### src/rtl/vga_timing_engine_if.sv
// Renderer link of vga_timing_engine: request coordinate and pixel strobe out,
// renderer colour back.
interface vga_timing_engine_if;
    logic        pix_en;
    logic [9:0]  x;
    logic [9:0]  y;
    logic        req_active;
    logic [23:0] rgb_in;

    modport master (output pix_en, output x, output y, output req_active, input rgb_in);
    modport slave  (input pix_en, input x, input y, input req_active, output rgb_in);
endinterface

### src/rtl/vga_timing_engine.sv
// VGA timing engine: pixel divider, H/V scan with RUN/HOLD, latency-matched sync/blank/RGB
// pipeline and frame-latched state channels. Define VGA_TESTPAT_EN for the colour-bar source.
module vga_timing_engine #(
    parameter int H_VA    = 640,
    parameter int H_FP    = 16,
    parameter int H_SYNC  = 96,
    parameter int H_BP    = 48,
    parameter int V_VA    = 480,
    parameter int V_FP    = 10,
    parameter int V_SYNC  = 2,
    parameter int V_BP    = 33,
    parameter bit HS_POL  = 1'b0,
    parameter bit VS_POL  = 1'b0,
    parameter int CLK_DIV = 2,
    parameter int LAT     = 2,
    parameter int NUM_CH  = 4,
    parameter int DATA_W  = 10
) (
    input  logic                     clk,
    input  logic                     rst,
    input  logic                     stop,
    input  logic                     test_mode,
    input  logic [NUM_CH*DATA_W-1:0] ch_in,
    vga_timing_engine_if.master      ren,
    output logic                     hs,
    output logic                     vs,
    output logic                     blank_n,
    output logic                     sync_n,
    output logic [7:0]               R,
    output logic [7:0]               G,
    output logic [7:0]               B,
    output logic                     frame_start,
    output logic [15:0]              frame_cnt,
    output logic [NUM_CH*DATA_W-1:0] ch_shadow
);

    localparam int H_TOTAL  = H_VA + H_FP + H_SYNC + H_BP;
    localparam int V_TOTAL  = V_VA + V_FP + V_SYNC + V_BP;
    localparam int HS_START = H_VA + H_FP;
    localparam int HS_END   = H_VA + H_FP + H_SYNC;
    localparam int VS_START = V_VA + V_FP;
    localparam int VS_END   = V_VA + V_FP + V_SYNC;
    localparam int DIV_W    = (CLK_DIV > 1) ? $clog2(CLK_DIV) : 1;

    localparam logic [0:0] RUN  = 1'b0;
    localparam logic [0:0] HOLD = 1'b1;

    logic [DIV_W-1:0] div;
    logic             pix_en;
    logic [9:0]       hcnt;
    logic [9:0]       vcnt;
    logic [0:0]       state;
    logic             h_end;
    logic             v_end;
    logic             frame_wrap;
    logic             active_raw;
    logic             hs_on;
    logic             vs_on;
    logic             hs_raw;
    logic             vs_raw;
    logic [LAT-1:0]   hs_pipe;
    logic [LAT-1:0]   vs_pipe;
    logic [LAT-1:0]   act_pipe;
    logic [LAT-1:0]   hs_next;
    logic [LAT-1:0]   vs_next;
    logic [LAT-1:0]   act_next;
    logic [23:0]      src_rgb;
    logic [23:0]      rgb_q;

    assign pix_en = (div == DIV_W'(CLK_DIV - 1));

    always_ff @(posedge clk or negedge rst) begin
        if (!rst) begin
            div <= '0;
        end else if (pix_en) begin
            div <= '0;
        end else begin
            div <= div + DIV_W'(1);
        end
    end

    assign h_end      = (hcnt == 10'(H_TOTAL - 1));
    assign v_end      = (vcnt == 10'(V_TOTAL - 1));
    assign frame_wrap = pix_en && (state == RUN) && h_end && v_end;

    // HOLD parks the scan at (0,0); the pix_en that clears stop only re-arms RUN,
    // so (0,0) is issued for a full tick before the scan moves on.
    always_ff @(posedge clk or negedge rst) begin
        if (!rst) begin
            hcnt  <= '0;
            vcnt  <= '0;
            state <= RUN;
        end else if (pix_en) begin
            if (state == HOLD) begin
                if (!stop) begin
                    state <= RUN;
                end
            end else if (h_end) begin
                hcnt <= '0;
                if (v_end) begin
                    vcnt <= '0;
                    if (stop) begin
                        state <= HOLD;
                    end
                end else begin
                    vcnt <= vcnt + 10'd1;
                end
            end else begin
                hcnt <= hcnt + 10'd1;
            end
        end
    end

    always_ff @(posedge clk or negedge rst) begin
        if (!rst) begin
            frame_start <= 1'b0;
            frame_cnt   <= '0;
            ch_shadow   <= '0;
        end else begin
            frame_start <= frame_wrap;
            if (frame_wrap) begin
                frame_cnt <= frame_cnt + 16'd1;
                ch_shadow <= ch_in;
            end
        end
    end

    always_comb begin
        active_raw = 1'b0;
        hs_on      = 1'b0;
        vs_on      = 1'b0;
        if (state == RUN) begin
            active_raw = (int'(hcnt) < H_VA) && (int'(vcnt) < V_VA);
            hs_on      = (int'(hcnt) >= HS_START) && (int'(hcnt) < HS_END);
            vs_on      = (int'(vcnt) >= VS_START) && (int'(vcnt) < VS_END);
        end
    end

    assign hs_raw   = hs_on ? HS_POL : ~HS_POL;
    assign vs_raw   = vs_on ? VS_POL : ~VS_POL;
    assign hs_next  = LAT'({hs_pipe, hs_raw});
    assign vs_next  = LAT'({vs_pipe, vs_raw});
    assign act_next = LAT'({act_pipe, active_raw});

`ifdef VGA_TESTPAT_EN
    localparam int BAR_W = (H_VA / 8 > 0) ? H_VA / 8 : 1;

    logic [2:0]       bar_raw;
    logic [3*LAT-1:0] bar_pipe;
    logic [3*LAT-1:0] bar_next;
    logic [2:0]       bar;
    logic [2:0]       unused_bar_tail;

    always_comb begin
        bar_raw = 3'd7;
        if (int'(hcnt) < 8 * BAR_W) begin
            bar_raw = 3'(int'(hcnt) / BAR_W);
        end
    end

    assign bar_next        = (3*LAT)'({bar_pipe, bar_raw});
    assign bar             = bar_next[3*LAT-1 -: 3];
    assign unused_bar_tail = bar_pipe[3*LAT-1 -: 3];

    always_ff @(posedge clk or negedge rst) begin
        if (!rst) begin
            bar_pipe <= '0;
        end else if (pix_en) begin
            bar_pipe <= bar_next;
        end
    end

    // Bar index order white..black maps to inverted {G,R,B} bits of the index.
    assign src_rgb = test_mode ? {{8{~bar[1]}}, {8{~bar[2]}}, {8{~bar[0]}}} : ren.rgb_in;
`else
    logic unused_test_mode;

    assign unused_test_mode = test_mode;
    assign src_rgb          = ren.rgb_in;
`endif

    always_ff @(posedge clk or negedge rst) begin
        if (!rst) begin
            hs_pipe  <= {LAT{~HS_POL}};
            vs_pipe  <= {LAT{~VS_POL}};
            act_pipe <= '0;
            rgb_q    <= '0;
        end else if (pix_en) begin
            hs_pipe  <= hs_next;
            vs_pipe  <= vs_next;
            act_pipe <= act_next;
            rgb_q    <= act_next[LAT-1] ? src_rgb : '0;
        end
    end

    assign hs      = hs_pipe[LAT-1];
    assign vs      = vs_pipe[LAT-1];
    assign blank_n = act_pipe[LAT-1];
    assign sync_n  = 1'b1;
    assign R       = rgb_q[23:16];
    assign G       = rgb_q[15:8];
    assign B       = rgb_q[7:0];

    assign ren.pix_en     = pix_en;
    assign ren.x          = hcnt;
    assign ren.y          = vcnt;
    assign ren.req_active = active_raw;

endmodule

### src/flat_wrapper.sv
// flat-port wrapper written by rule: the top's interface ports become plain ports
module vga_timing_engine_flat 
#(
    parameter int H_VA    = 640,
    parameter int H_FP    = 16,
    parameter int H_SYNC  = 96,
    parameter int H_BP    = 48,
    parameter int V_VA    = 480,
    parameter int V_FP    = 10,
    parameter int V_SYNC  = 2,
    parameter int V_BP    = 33,
    parameter bit HS_POL  = 1'b0,
    parameter bit VS_POL  = 1'b0,
    parameter int CLK_DIV = 2,
    parameter int LAT     = 2,
    parameter int NUM_CH  = 4,
    parameter int DATA_W  = 10
)
  (clk, rst, stop, test_mode, ch_in, hs, vs, blank_n, sync_n, R, G, B, frame_start, frame_cnt, ch_shadow, ren_pix_en, ren_x, ren_y, ren_req_active, ren_rgb_in);
  vga_timing_engine_if ren_i ();
  input  logic clk;
  input  logic rst;
  input  logic stop;
  input  logic test_mode;
  input  logic [NUM_CH*DATA_W-1:0] ch_in;
  output logic hs;
  output logic vs;
  output logic blank_n;
  output logic sync_n;
  output logic [7:0] R;
  output logic [7:0] G;
  output logic [7:0] B;
  output logic frame_start;
  output logic [15:0] frame_cnt;
  output logic [NUM_CH*DATA_W-1:0] ch_shadow;
  output wire logic [$bits(ren_i.pix_en)-1:0] ren_pix_en;
  output wire logic [$bits(ren_i.x)-1:0] ren_x;
  output wire logic [$bits(ren_i.y)-1:0] ren_y;
  output wire logic [$bits(ren_i.req_active)-1:0] ren_req_active;
  input wire logic [$bits(ren_i.rgb_in)-1:0] ren_rgb_in;
  assign ren_pix_en = ren_i.pix_en;
  assign ren_x = ren_i.x;
  assign ren_y = ren_i.y;
  assign ren_req_active = ren_i.req_active;
  assign ren_i.rgb_in = ren_rgb_in;
  vga_timing_engine #(.H_VA(H_VA), .H_FP(H_FP), .H_SYNC(H_SYNC), .H_BP(H_BP), .V_VA(V_VA), .V_FP(V_FP), .V_SYNC(V_SYNC), .V_BP(V_BP), .HS_POL(HS_POL), .VS_POL(VS_POL), .CLK_DIV(CLK_DIV), .LAT(LAT), .NUM_CH(NUM_CH), .DATA_W(DATA_W)) u_core (.clk(clk), .rst(rst), .stop(stop), .test_mode(test_mode), .ch_in(ch_in), .ren(ren_i), .hs(hs), .vs(vs), .blank_n(blank_n), .sync_n(sync_n), .R(R), .G(G), .B(B), .frame_start(frame_start), .frame_cnt(frame_cnt), .ch_shadow(ch_shadow));
endmodule
### config.mk
export PLATFORM = ihp-sg13g2
export DESIGN_NAME = vga_timing_engine_flat
export DESIGN_NICKNAME = d
export VERILOG_FILES = /design/src/rtl/vga_timing_engine_if.sv /design/src/rtl/vga_timing_engine.sv /design/src/flat_wrapper.sv
export SDC_FILE = /design/constraint.sdc
export NUM_CORES = 1
export LEC_CHECK = 0
export BUFFER_PORTS_ARGS = -buffer_cell sg13g2_buf_2
export CAP_MARGIN = 0
export CORE_ASPECT_RATIO = 1.4
export CORE_MARGIN = 25
export CORE_UTILIZATION = 45
export CTS_BUF_LIST = sg13g2_buf_4 sg13g2_buf_8
export DETAILED_ROUTE_END_ITERATION = 16
export PLACE_DENSITY = 0.79
export SYNTH_ARGS = -nofsm -noshare
export SYNTH_HDL_FRONTEND = slang
export SYNTH_SLANG_ARGS = --single-unit
### constraint.sdc
create_clock -name clk -period 1.1 [get_ports clk]
set_input_delay 0.11 -clock clk [delete_from_list [all_inputs] [get_ports clk]]
set_output_delay 0.11 -clock clk [all_outputs]
set_load 0.005 [all_outputs]
==> metrics.txt, run 1 <==
# TYPE chip_impl_metric gauge
chip_impl_metric{name="drtPass1Iterations",unit=""} 4
chip_impl_metric{name="wl_metal3",unit="um"} 8200
chip_impl_metric{name="clock_skew",unit="ns"} 0.00389
chip_impl_metric{name="power_share_of_the_clock_group",unit="%"} 25.1
chip_impl_metric{name="timing.hold.ws",unit="ns"} 0.0571
chip_impl_info{name="failing_checks",value="max-fanout violations, negative setup slack"} 1
chip_impl_metric{name="groute.usage.overall",unit="%"} 7.51
chip_impl_info{name="outcome",value="complete, but fails checks"} 1
chip_impl_metric{name="place.detailed.hpwl",unit="um"} 15900
chip_impl_metric{name="power.leakage",unit="nW"} 498
chip_impl_metric{name="post-route-min-period",unit="ns"} 1.21
chip_impl_metric{name="worst-r2r-setup-slack",unit="ns"} -0.11
chip_impl_metric{name="power_switching",unit="W"} 0.00139
chip_impl_metric{name="count_of_port_buffers_added_during_placement",unit=""} 172
chip_impl_metric{name="placementRows",unit=""} 42
chip_impl_metric{name="achievable-frequency",unit="GHz"} 0.827
chip_impl_metric{name="cts_num_sinks",unit=""} 109
chip_impl_metric{name="final_hold_viol_count",unit=""} 0
chip_impl_metric{name="syn_avg_cell_area",unit="um2"} 22.4
chip_impl_metric{name="power.switching_fraction",unit="%"} 16.4
chip_impl_info{name="whs_endpoint",value="u_core.rgb_q[16]"} 1
chip_impl_metric{name="worst_slew_slack_as_a_fraction_of_its_limit",unit="%"} 90.9
chip_impl_info{name="worst_setup_path_start_kind",value="register"} 1
chip_impl_metric{name="die_x",unit="um"} 165
chip_impl_metric{name="clkLatencyLatePin",unit="ns"} 0.23
chip_impl_info{name="worstReg2RegEnd",value="u_core.ch_shadow[21]"} 1
chip_impl_metric{name="crit_path_max_fanout",unit=""} 8
chip_impl_info{name="tritoncts",value="done"} 1
chip_impl_metric{name="irDropWorstVdd",unit="V"} 0.0188
chip_impl_info{name="worstSetupStartpoint",value="u_core.ren.x[5]"} 1
chip_impl_info{name="clk_root_buffer_cell",value="sg13g2_buf_8"} 1
chip_impl_metric{name="count_of_state_elements_after_synthesis",unit=""} 109
chip_impl_metric{name="cell_internal_pwr",unit="W"} 0.00708
chip_impl_metric{name="ys.warnings.count",unit=""} 1
chip_impl_metric{name="cts_max_level",unit=""} 4
chip_impl_metric{name="tightest_slew",unit="ns"} 0.229
chip_impl_metric{name="cts.clk_slew.worst_paths",unit="ns"} 0.03
chip_impl_metric{name="grt_antenna_before_repair",unit=""} 0
chip_impl_metric{name="num_antenna_cells",unit=""} 0
chip_impl_metric{name="dr.first_iter.drc_count",unit=""} 173
chip_impl_metric{name="layout-area-overhead-vs-synth",unit="%"} 37.5
chip_impl_metric{name="setup_ws",unit="ns"} -0.109
chip_impl_info{name="path_class",value="reg2reg"} 1
chip_impl_metric{name="drcViolationCount",unit=""} 0
chip_impl_metric{name="via_per_inst",unit=""} 5.60
chip_impl_metric{name="grt.overflow.total",unit=""} 0
chip_impl_metric{name="top_level_ports",unit=""} 175
chip_impl_info{name="crit_path_end_kind",value="register"} 1
chip_impl_metric{name="routedWlPerCell",unit="um"} 29.3
chip_impl_info{name="grt_setup_unrepaired",value="true"} 1
chip_impl_info{name="yosysMostFrequentCell",value="sg13g2_dfrbpq_1"} 1
chip_impl_metric{name="via_count",unit=""} 3746
chip_impl_metric{name="dr_wl_metal4",unit="um"} 351
chip_impl_info{name="synth.cells.most_frequent",value="sg13g2_dfrbpq_1 (109), sg13g2_mux2_1 (42), sg13g2_inv_1 (36)"} 1
chip_impl_metric{name="die_area",unit="mm2"} 0.0346
chip_impl_metric{name="worst-endpoint-arrival",unit="ns"} 1.32
chip_impl_metric{name="grt_first_pass_wirelength",unit="um"} 28900
chip_impl_metric{name="maxCapViolCount",unit=""} 0
chip_impl_metric{name="fin_setup_tns",unit="ns"} -4.55
chip_impl_metric{name="min_path_cells",unit=""} 3
chip_impl_metric{name="number_of_max_fanout_violations_in_the_final_report",unit=""} 1
chip_impl_metric{name="wirelength_metal2",unit="um"} 11100
chip_impl_metric{name="synth.cell_area",unit="mm2"} 0.00826
chip_impl_metric{name="floorplan.tapcells",unit=""} 0
chip_impl_metric{name="place.detailed.instances",unit=""} 618
chip_impl_info{name="synth_flop_cell",value="sg13g2_dfrbpq_1"} 1
chip_impl_metric{name="number_of_max_slew_violations_in_the_final_report",unit=""} 0
chip_impl_metric{name="finalCritPeriodShare",unit="%"} 110
chip_impl_metric{name="cts_inserted_buffers",unit=""} 17
chip_impl_metric{name="share_seq_of_total_power",unit="%"} 66.1
chip_impl_info{name="yosys-top-cells-area",value="sg13g2_dfrbpq_1 (65%), sg13g2_mux2_1 (9.2%), sg13g2_xnor2_1 (3.5%)"} 1
chip_impl_metric{name="initial_core_util",unit="%"} 45.8
chip_impl_metric{name="drive_above_1_share",unit="%"} 38.1
chip_impl_metric{name="seq_area_frac_synth",unit="%"} 64.6
chip_impl_metric{name="syn_nets",unit=""} 437
chip_impl_metric{name="finalNetCount",unit=""} 724
chip_impl_metric{name="final_estimated_routing_congestion_in_global_placement",unit=""} 0.628
chip_impl_metric{name="timing.critical_path.required",unit="ns"} 1.21
chip_impl_metric{name="synth_top_area_share",unit="%"} 64.6
chip_impl_metric{name="pin_count_of_the_biggest_net_entering_global_routing",unit=""} 17
chip_impl_metric{name="first_global_vias",unit=""} 3960
chip_impl_metric{name="drt_wl_total",unit="um"} 19600
chip_impl_info{name="hold_class",value="in2reg"} 1
chip_impl_info{name="yosys.area.top_type",value="sg13g2_dfrbpq_1"} 1
chip_impl_metric{name="cts_max_path_buffers",unit=""} 2
chip_impl_metric{name="dp_worst_setup_slack",unit="ns"} -0.163
chip_impl_metric{name="ctsHoldBuffers",unit=""} 0
chip_impl_metric{name="yosys.cell_types.count",unit=""} 32
chip_impl_metric{name="detail-route-antenna-nets",unit=""} 0
chip_impl_metric{name="setup_viol_count_final",unit=""} 60
chip_impl_metric{name="comb_power_share",unit="%"} 8.8
chip_impl_metric{name="final_cell_count_no_fill",unit=""} 669
chip_impl_metric{name="core_region_area",unit="mm2"} 0.0181
chip_impl_metric{name="cell_pwr_density",unit="mW/mm2"} 746
chip_impl_info{name="rr_startpoint",value="u_core.ren.x[5]"} 1
chip_impl_info{name="hold_path_startpoint",value="ren_rgb_in[16]"} 1
chip_impl_metric{name="syn_inst",unit=""} 369
chip_impl_metric{name="depth_of_the_most_critical_reg_to_reg_path",unit=""} 7
chip_impl_metric{name="die_y",unit="um"} 210
[per-layer routing]
metal   GRT usage [%]  part of all wire [%]
Metal3           11.0                    42
Metal2           19.7                    56
Metal5              0                 0.061
Metal4          0.142                   1.8
[worst max-delay path: stages, from the launching register on]
cell and delay [ns]:
sg13g2_dfrbpq_2 0.18, sg13g2_nand3b_1 0.14, sg13g2_nor4_2 0.14, sg13g2_buf_1 0.12, sg13g2_nand3_1 0.10, sg13g2_buf_4 0.14
sg13g2_buf_4 0.12, sg13g2_mux2_1 0.14
[cell usage in the layout, fill, tap and decap left out, drive strengths merged]
master  count
a21oi       4
a21o        3
and4        1
nor4        8
xor2        9
xnor2      20
nand3b      1
inv        51
nor2       15
or4         1
or3         1
nand2      20
nand3      11
buf       300
nand2b      7
dfrbpq    109
or2         3
a22oi      25
tiehi       1
nor2b       1
nor3        9
and3        3
nand4       9
o21ai      12
and2        3
mux2       42
[sequential cells by signal, summed over array words and instances (netlist names)]
signal              cells
u_core.ren.y           10
u_core.hs_pipe          2
u_core.vs_pipe          2
u_core.ren.x           10
u_core.frame_cnt       16
u_core.frame_start      1
u_core.ch_shadow       40
u_core.act_pipe         2
u_core.rgb_q           24
u_core.ren.pix_en       1
u_core.state            1
[metrics by stage]
| step | instance area (um2) | utilization, % | total power, W |
|---|---|---|---|
| after detailed placement | 10400 | 57.9 | 0.00634 |
| after global routing | 11400 | 62.9 | 0.00873 |
| after global placement | 10400 | 57.9 | 0.00631 |
| after floorplan | 8320 | - | 0.00590 |
| final | 11400 | 62.9 | 0.00847 |
| after CTS | 11100 | 61.7 | 0.00848 |
[power groups by stage]
stage	Clock (W)	Sequential [W]	Combinational (W)
after global routing	0.00230	0.00561	0.000816
after detailed placement	0	0.00565	0.000687
after CTS	0.00217	0.00560	0.000710
after floorplan	0	0.00569	0.000208
after global placement	0	0.00564	0.000670
final	0.00213	0.00560	0.000746
[how the worst max path moves through the flow]
stage / to
final: u_core.ch_shadow[21]
after detailed placement: u_core.frame_cnt[15]
after floorplan: u_core.frame_cnt[12]
after global routing: u_core.ch_shadow[16]
after CTS: u_core.ch_shadow[21]
after global placement: u_core.frame_cnt[15]
[logic make-up (layout without fill, tap and decap cells)]
| kind of cell | after synthesis | after routing | synth area share (%) |
|---|---|---|---|
| flops | 109 | 109 | 64.6 |
| simple gates | 93 | 93 | 11.1 |
| buf+inv | 51 | 351 | 4.35 |
| mux | 42 | 42 | 9.22 |
| xor+xnor | 29 | 29 | 5.10 |
| compound gates | 44 | 44 | 5.50 |
| other cells | 1 | 1 | 0.0878 |
[timing repair]
| item | CTS | global route |
|---|---|---|
| resized for setup | 24 | 20 |
| pin swaps | 20 | 19 |
| setup endpoints to repair | 65 | 75 |
| setup buffers | 13 | 8 |
[layout make-up]
class / instances / area, um2
fillers: 905 / 6700
flip-flops and latches: 109 / 5350
repair buffers: 283 / 2680
multi-input cells: 208 / 2640
clock buffers: 17 / 401
inverters: 36 / 196
clock inverters: 15 / 81.6
tie cells: 1 / 7.26
Power figures use the tool's default switching activity.
==> inputs of run 2 (changes only) <==
- ABC_AREA: not set -> 1
==> run 2 against run 1 <==
The flow still finishes with violations (max-fanout violations, negative setup slack). Largest cell class unchanged. Total power decreased by 1.4%. Design area is 3.0% higher. Die area is 1.0% higher. Setup slack worse by 0.071 ns.
==> metrics.txt, run 2 <==
# TYPE chip_impl_metric gauge
chip_impl_metric{name="num_antenna_cells",unit=""} 0
chip_impl_info{name="outcome",value="complete, but fails checks"} 1
chip_impl_metric{name="worst-r2r-setup-slack",unit="ns"} -0.18
chip_impl_metric{name="clock_skew",unit="ns"} 0.00816
chip_impl_metric{name="syn_nets",unit=""} 478
chip_impl_metric{name="cts_max_level",unit=""} 4
chip_impl_info{name="synth_flop_cell",value="sg13g2_dfrbpq_1"} 1
chip_impl_metric{name="use_metal3",unit="%"} 10.8
chip_impl_metric{name="die_area",unit="mm2"} 0.0350
chip_impl_metric{name="drcViolationCount",unit=""} 0
chip_impl_metric{name="cts.clk_slew.worst_paths",unit="ns"} 0.03
chip_impl_metric{name="achievable-frequency",unit="GHz"} 0.781
chip_impl_metric{name="layout-area-overhead-vs-synth",unit="%"} 39.6
chip_impl_metric{name="timing.critical_path.required",unit="ns"} 1.21
chip_impl_info{name="max_flop_register",value="u_core.ch_shadow"} 1
chip_impl_metric{name="metal4_usage",unit="%"} 0.102
chip_impl_metric{name="pin_count_of_the_biggest_net_entering_global_routing",unit=""} 17
chip_impl_metric{name="number_of_max_fanout_violations_in_the_final_report",unit=""} 1
chip_impl_metric{name="core_region_area",unit="mm2"} 0.0182
chip_impl_metric{name="finalNetCount",unit=""} 790
chip_impl_info{name="worst_setup_path_start_kind",value="register"} 1
chip_impl_metric{name="number_of_max_slew_violations_in_the_final_report",unit=""} 0
chip_impl_metric{name="power.leakage",unit="nW"} 495
chip_impl_info{name="clk_root_buffer_cell",value="sg13g2_buf_8"} 1
chip_impl_metric{name="groute.layer.metal2.usage",unit="%"} 20.7
chip_impl_metric{name="place.detailed.hpwl",unit="um"} 16300
chip_impl_info{name="yosysMostFrequentCell",value="sg13g2_dfrbpq_1"} 1
chip_impl_metric{name="count_of_state_elements_after_synthesis",unit=""} 109
chip_impl_metric{name="final_estimated_routing_congestion_in_global_placement",unit=""} 0.553
chip_impl_metric{name="final_hold_viol_count",unit=""} 0
chip_impl_metric{name="place.detailed.instances",unit=""} 685
chip_impl_metric{name="die_y",unit="um"} 211
chip_impl_metric{name="die_x",unit="um"} 165
chip_impl_info{name="hold_path_startpoint",value="ren_rgb_in[8]"} 1
chip_impl_metric{name="floorplan.tapcells",unit=""} 0
chip_impl_metric{name="post-route-min-period",unit="ns"} 1.28
chip_impl_metric{name="setup_ws",unit="ns"} -0.181
chip_impl_metric{name="multi_input_area",unit="mm2"} 0.00258
chip_impl_metric{name="cts_num_sinks",unit=""} 109
chip_impl_metric{name="placed_area",unit="mm2"} 0.0107
chip_impl_metric{name="synth_top_area_share",unit="%"} 63.7
chip_impl_metric{name="crit_path_max_fanout",unit=""} 5
chip_impl_info{name="tritoncts",value="done"} 1
chip_impl_metric{name="detail-route-antenna-nets",unit=""} 0
chip_impl_metric{name="n_fill_cell",unit=""} 876
chip_impl_info{name="hold_class",value="in2reg"} 1
chip_impl_metric{name="top_level_ports",unit=""} 175
chip_impl_metric{name="worst-endpoint-arrival",unit="ns"} 1.39
chip_impl_metric{name="worst_slew_slack_as_a_fraction_of_its_limit",unit="%"} 91.0
chip_impl_metric{name="ys.warnings.count",unit=""} 1
chip_impl_metric{name="clkLatencyLatePin",unit="ns"} 0.24
chip_impl_info{name="yosys.area.top_type",value="sg13g2_dfrbpq_1"} 1
chip_impl_info{name="failing_checks",value="max-fanout violations, negative setup slack"} 1
chip_impl_info{name="most_frequent_cells_in_the_layout",value="sg13g2_buf_2 (189), sg13g2_dfrbpq_1 (105), sg13g2_buf_1 (101), sg13g2_inv_1 (74), sg13g2_mux2_1 (41)"} 1
chip_impl_info{name="path_class",value="reg2reg"} 1
chip_impl_metric{name="groute.usage.overall",unit="%"} 7.66
chip_impl_metric{name="seq_area",unit="mm2"} 0.00535
chip_impl_info{name="crit_path_end_kind",value="register"} 1
chip_impl_metric{name="final_cell_count_no_fill",unit=""} 734
chip_impl_info{name="grt_busiest_layer",value="Metal2"} 1
chip_impl_metric{name="cts_inserted_buffers",unit=""} 17
chip_impl_metric{name="tightest_slew",unit="ns"} 0.226
chip_impl_metric{name="dr.first_iter.drc_count",unit=""} 130
chip_impl_metric{name="finalCritPeriodShare",unit="%"} 116
chip_impl_metric{name="syn_inst",unit=""} 410
chip_impl_info{name="layout.cells.most_common",value="sg13g2_buf_2"} 1
chip_impl_metric{name="synth.cell_area",unit="mm2"} 0.00838
chip_impl_info{name="yosys-top-cells-area",value="sg13g2_dfrbpq_1 (64%), sg13g2_mux2_1 (8.9%), sg13g2_inv_1 (4.2%)"} 1
chip_impl_metric{name="drtPass1Iterations",unit=""} 4
chip_impl_metric{name="drive_above_1_share",unit="%"} 36.0
chip_impl_metric{name="placementRows",unit=""} 42
chip_impl_metric{name="fin_area",unit="mm2"} 0.0117
chip_impl_metric{name="count_of_port_buffers_added_during_placement",unit=""} 172
chip_impl_metric{name="irDropWorstVdd",unit="V"} 0.0123
chip_impl_info{name="worstSetupStartpoint",value="u_core.ren.pix_en"} 1
chip_impl_metric{name="drt_wl_total",unit="um"} 19900
chip_impl_metric{name="grt_first_pass_wirelength",unit="um"} 29400
chip_impl_info{name="grt_setup_unrepaired",value="true"} 1
chip_impl_metric{name="ctsHoldBuffers",unit=""} 0
chip_impl_metric{name="via_count",unit=""} 3835
chip_impl_metric{name="first_global_vias",unit=""} 4022
chip_impl_metric{name="grt.overflow.total",unit=""} 0
chip_impl_metric{name="grt_antenna_before_repair",unit=""} 0
chip_impl_info{name="biggestRegsByFlops",value="u_core.ch_shadow x40, u_core.rgb_q x24, u_core.frame_cnt x16"} 1
chip_impl_metric{name="routedWlPerCell",unit="um"} 27.2
chip_impl_metric{name="via_per_inst",unit=""} 5.22
chip_impl_metric{name="seq_area_frac_synth",unit="%"} 63.7
chip_impl_metric{name="largest_reg_flops",unit=""} 40
chip_impl_metric{name="syn_avg_cell_area",unit="um2"} 20.4
chip_impl_info{name="synth.cells.most_frequent",value="sg13g2_dfrbpq_1 (109), sg13g2_inv_1 (64), sg13g2_nand2_1 (45)"} 1
chip_impl_info{name="rr_startpoint",value="u_core.ren.pix_en"} 1
chip_impl_metric{name="cts_max_path_buffers",unit=""} 2
chip_impl_metric{name="yosys.cell_types.count",unit=""} 26
chip_impl_metric{name="initial_core_util",unit="%"} 46.0
chip_impl_metric{name="setup_viol_count_final",unit=""} 66
chip_impl_metric{name="cell_pwr_density",unit="mW/mm2"} 714
chip_impl_metric{name="maxCapViolCount",unit=""} 0
-- run 2: cell types whose count changed in the layout (fill, tap and decap cells not counted), sizes merged, moves of 9 or more --
cell   before  now
nand2      20   48
o21ai      12   31
inv        51   79
nor2       15   24
buf       300  322
a22oi      25    1
-- run 2: through the flow --
| step | total power [W] | TNS [ns] | hold WS (ns) | setup WS [ns] | util (%) |
|---|---|---|---|---|---|
| after floorplan | 0.00580 | -10.59 | 0.207 | -0.201 | - |
| after global placement | 0.00622 | -5.77 | 0.277 | -0.134 | 59.0 |
| after detailed placement | 0.00625 | -9.20 | 0.284 | -0.225 | 59.0 |
| after CTS | 0.00841 | -8.49 | 0.0316 | -0.174 | 63.1 |
| after global routing | 0.00863 | -14.98 | 0.0142 | -0.267 | 64.3 |
| final | 0.00836 | -8.60 | 0.0479 | -0.181 | 64.3 |
-- run 2: final cells by class --
class	count	share of cell area [%]
Clock inverter	14	0.651
Inverter	65	3.22
Multi-Input combinational cell	223	22.0
Clock buffer	17	3.43
Tie cell	1	0.0620
Sequential cell	109	45.7
Timing Repair Buffer	305	24.9
-- run 2: final timing paths --
kind	cells past startpoint	to
max in group asynchronous	3	u_core.ch_shadow[35]
worst min-delay path	3	u_core.rgb_q[8]
min in group asynchronous	2	u_core.frame_cnt[15]
worst max-delay path	11	u_core.ren.y[5]
worst max register to register	11	u_core.ren.y[5]
worst min register to register	2	u_core.rgb_q[6]
-- run 2: routing by layer --
metal / wire length [um] / vias up
Metal5: 0 / -
Metal4: 302 / 0
Metal3: 8020 / 46
Metal2: 11600 / 1744
Metal1: - / 2045
-- run 2: power by group --
part | internal, W | switching, W
clock network | 0.00117 | 0.000976
logic | 0.000323 | 0.000339
registers | 0.00550 | 0.0000485
total | 0.00699 | 0.00136
-- run 2: critical path, cell delays in order (launching register included) --
cell             delay, ns
sg13g2_dfrbpq_2       0.20
sg13g2_inv_4          0.03
sg13g2_nor2_2         0.07
sg13g2_nand2_2        0.07
sg13g2_nor2_2         0.08
sg13g2_nand2_2        0.07
sg13g2_nor2_2         0.07
sg13g2_nand2_2        0.07
sg13g2_buf_2          0.11
sg13g2_nor4_2         0.13
sg13g2_and3_1         0.17
sg13g2_xnor2_1        0.09
-- run 2: cells by family (layout without fill, tap and decap cells) --
family / after synthesis / count (layout) / share of synthesized area [%]
DFF: 109 / 109 / 63.7
buffers and inverters: 77 / 401 / 6.75
muxes: 41 / 41 / 8.88
AOI/OAI and AO/OA: 42 / 42 / 4.63
and+or+nand+nor: 115 / 115 / 11.6
xor gates and xnor gates: 25 / 25 / 4.33
other: 1 / 1 / 0.0866
-- run 2: repair_timing --
| action | CTS | global route |
|---|---|---|
| pin swaps | 16 | 11 |
| resized for setup | 34 | 24 |
| setup endpoints to repair | 76 | 79 |
| setup buffers | 13 | 7 |
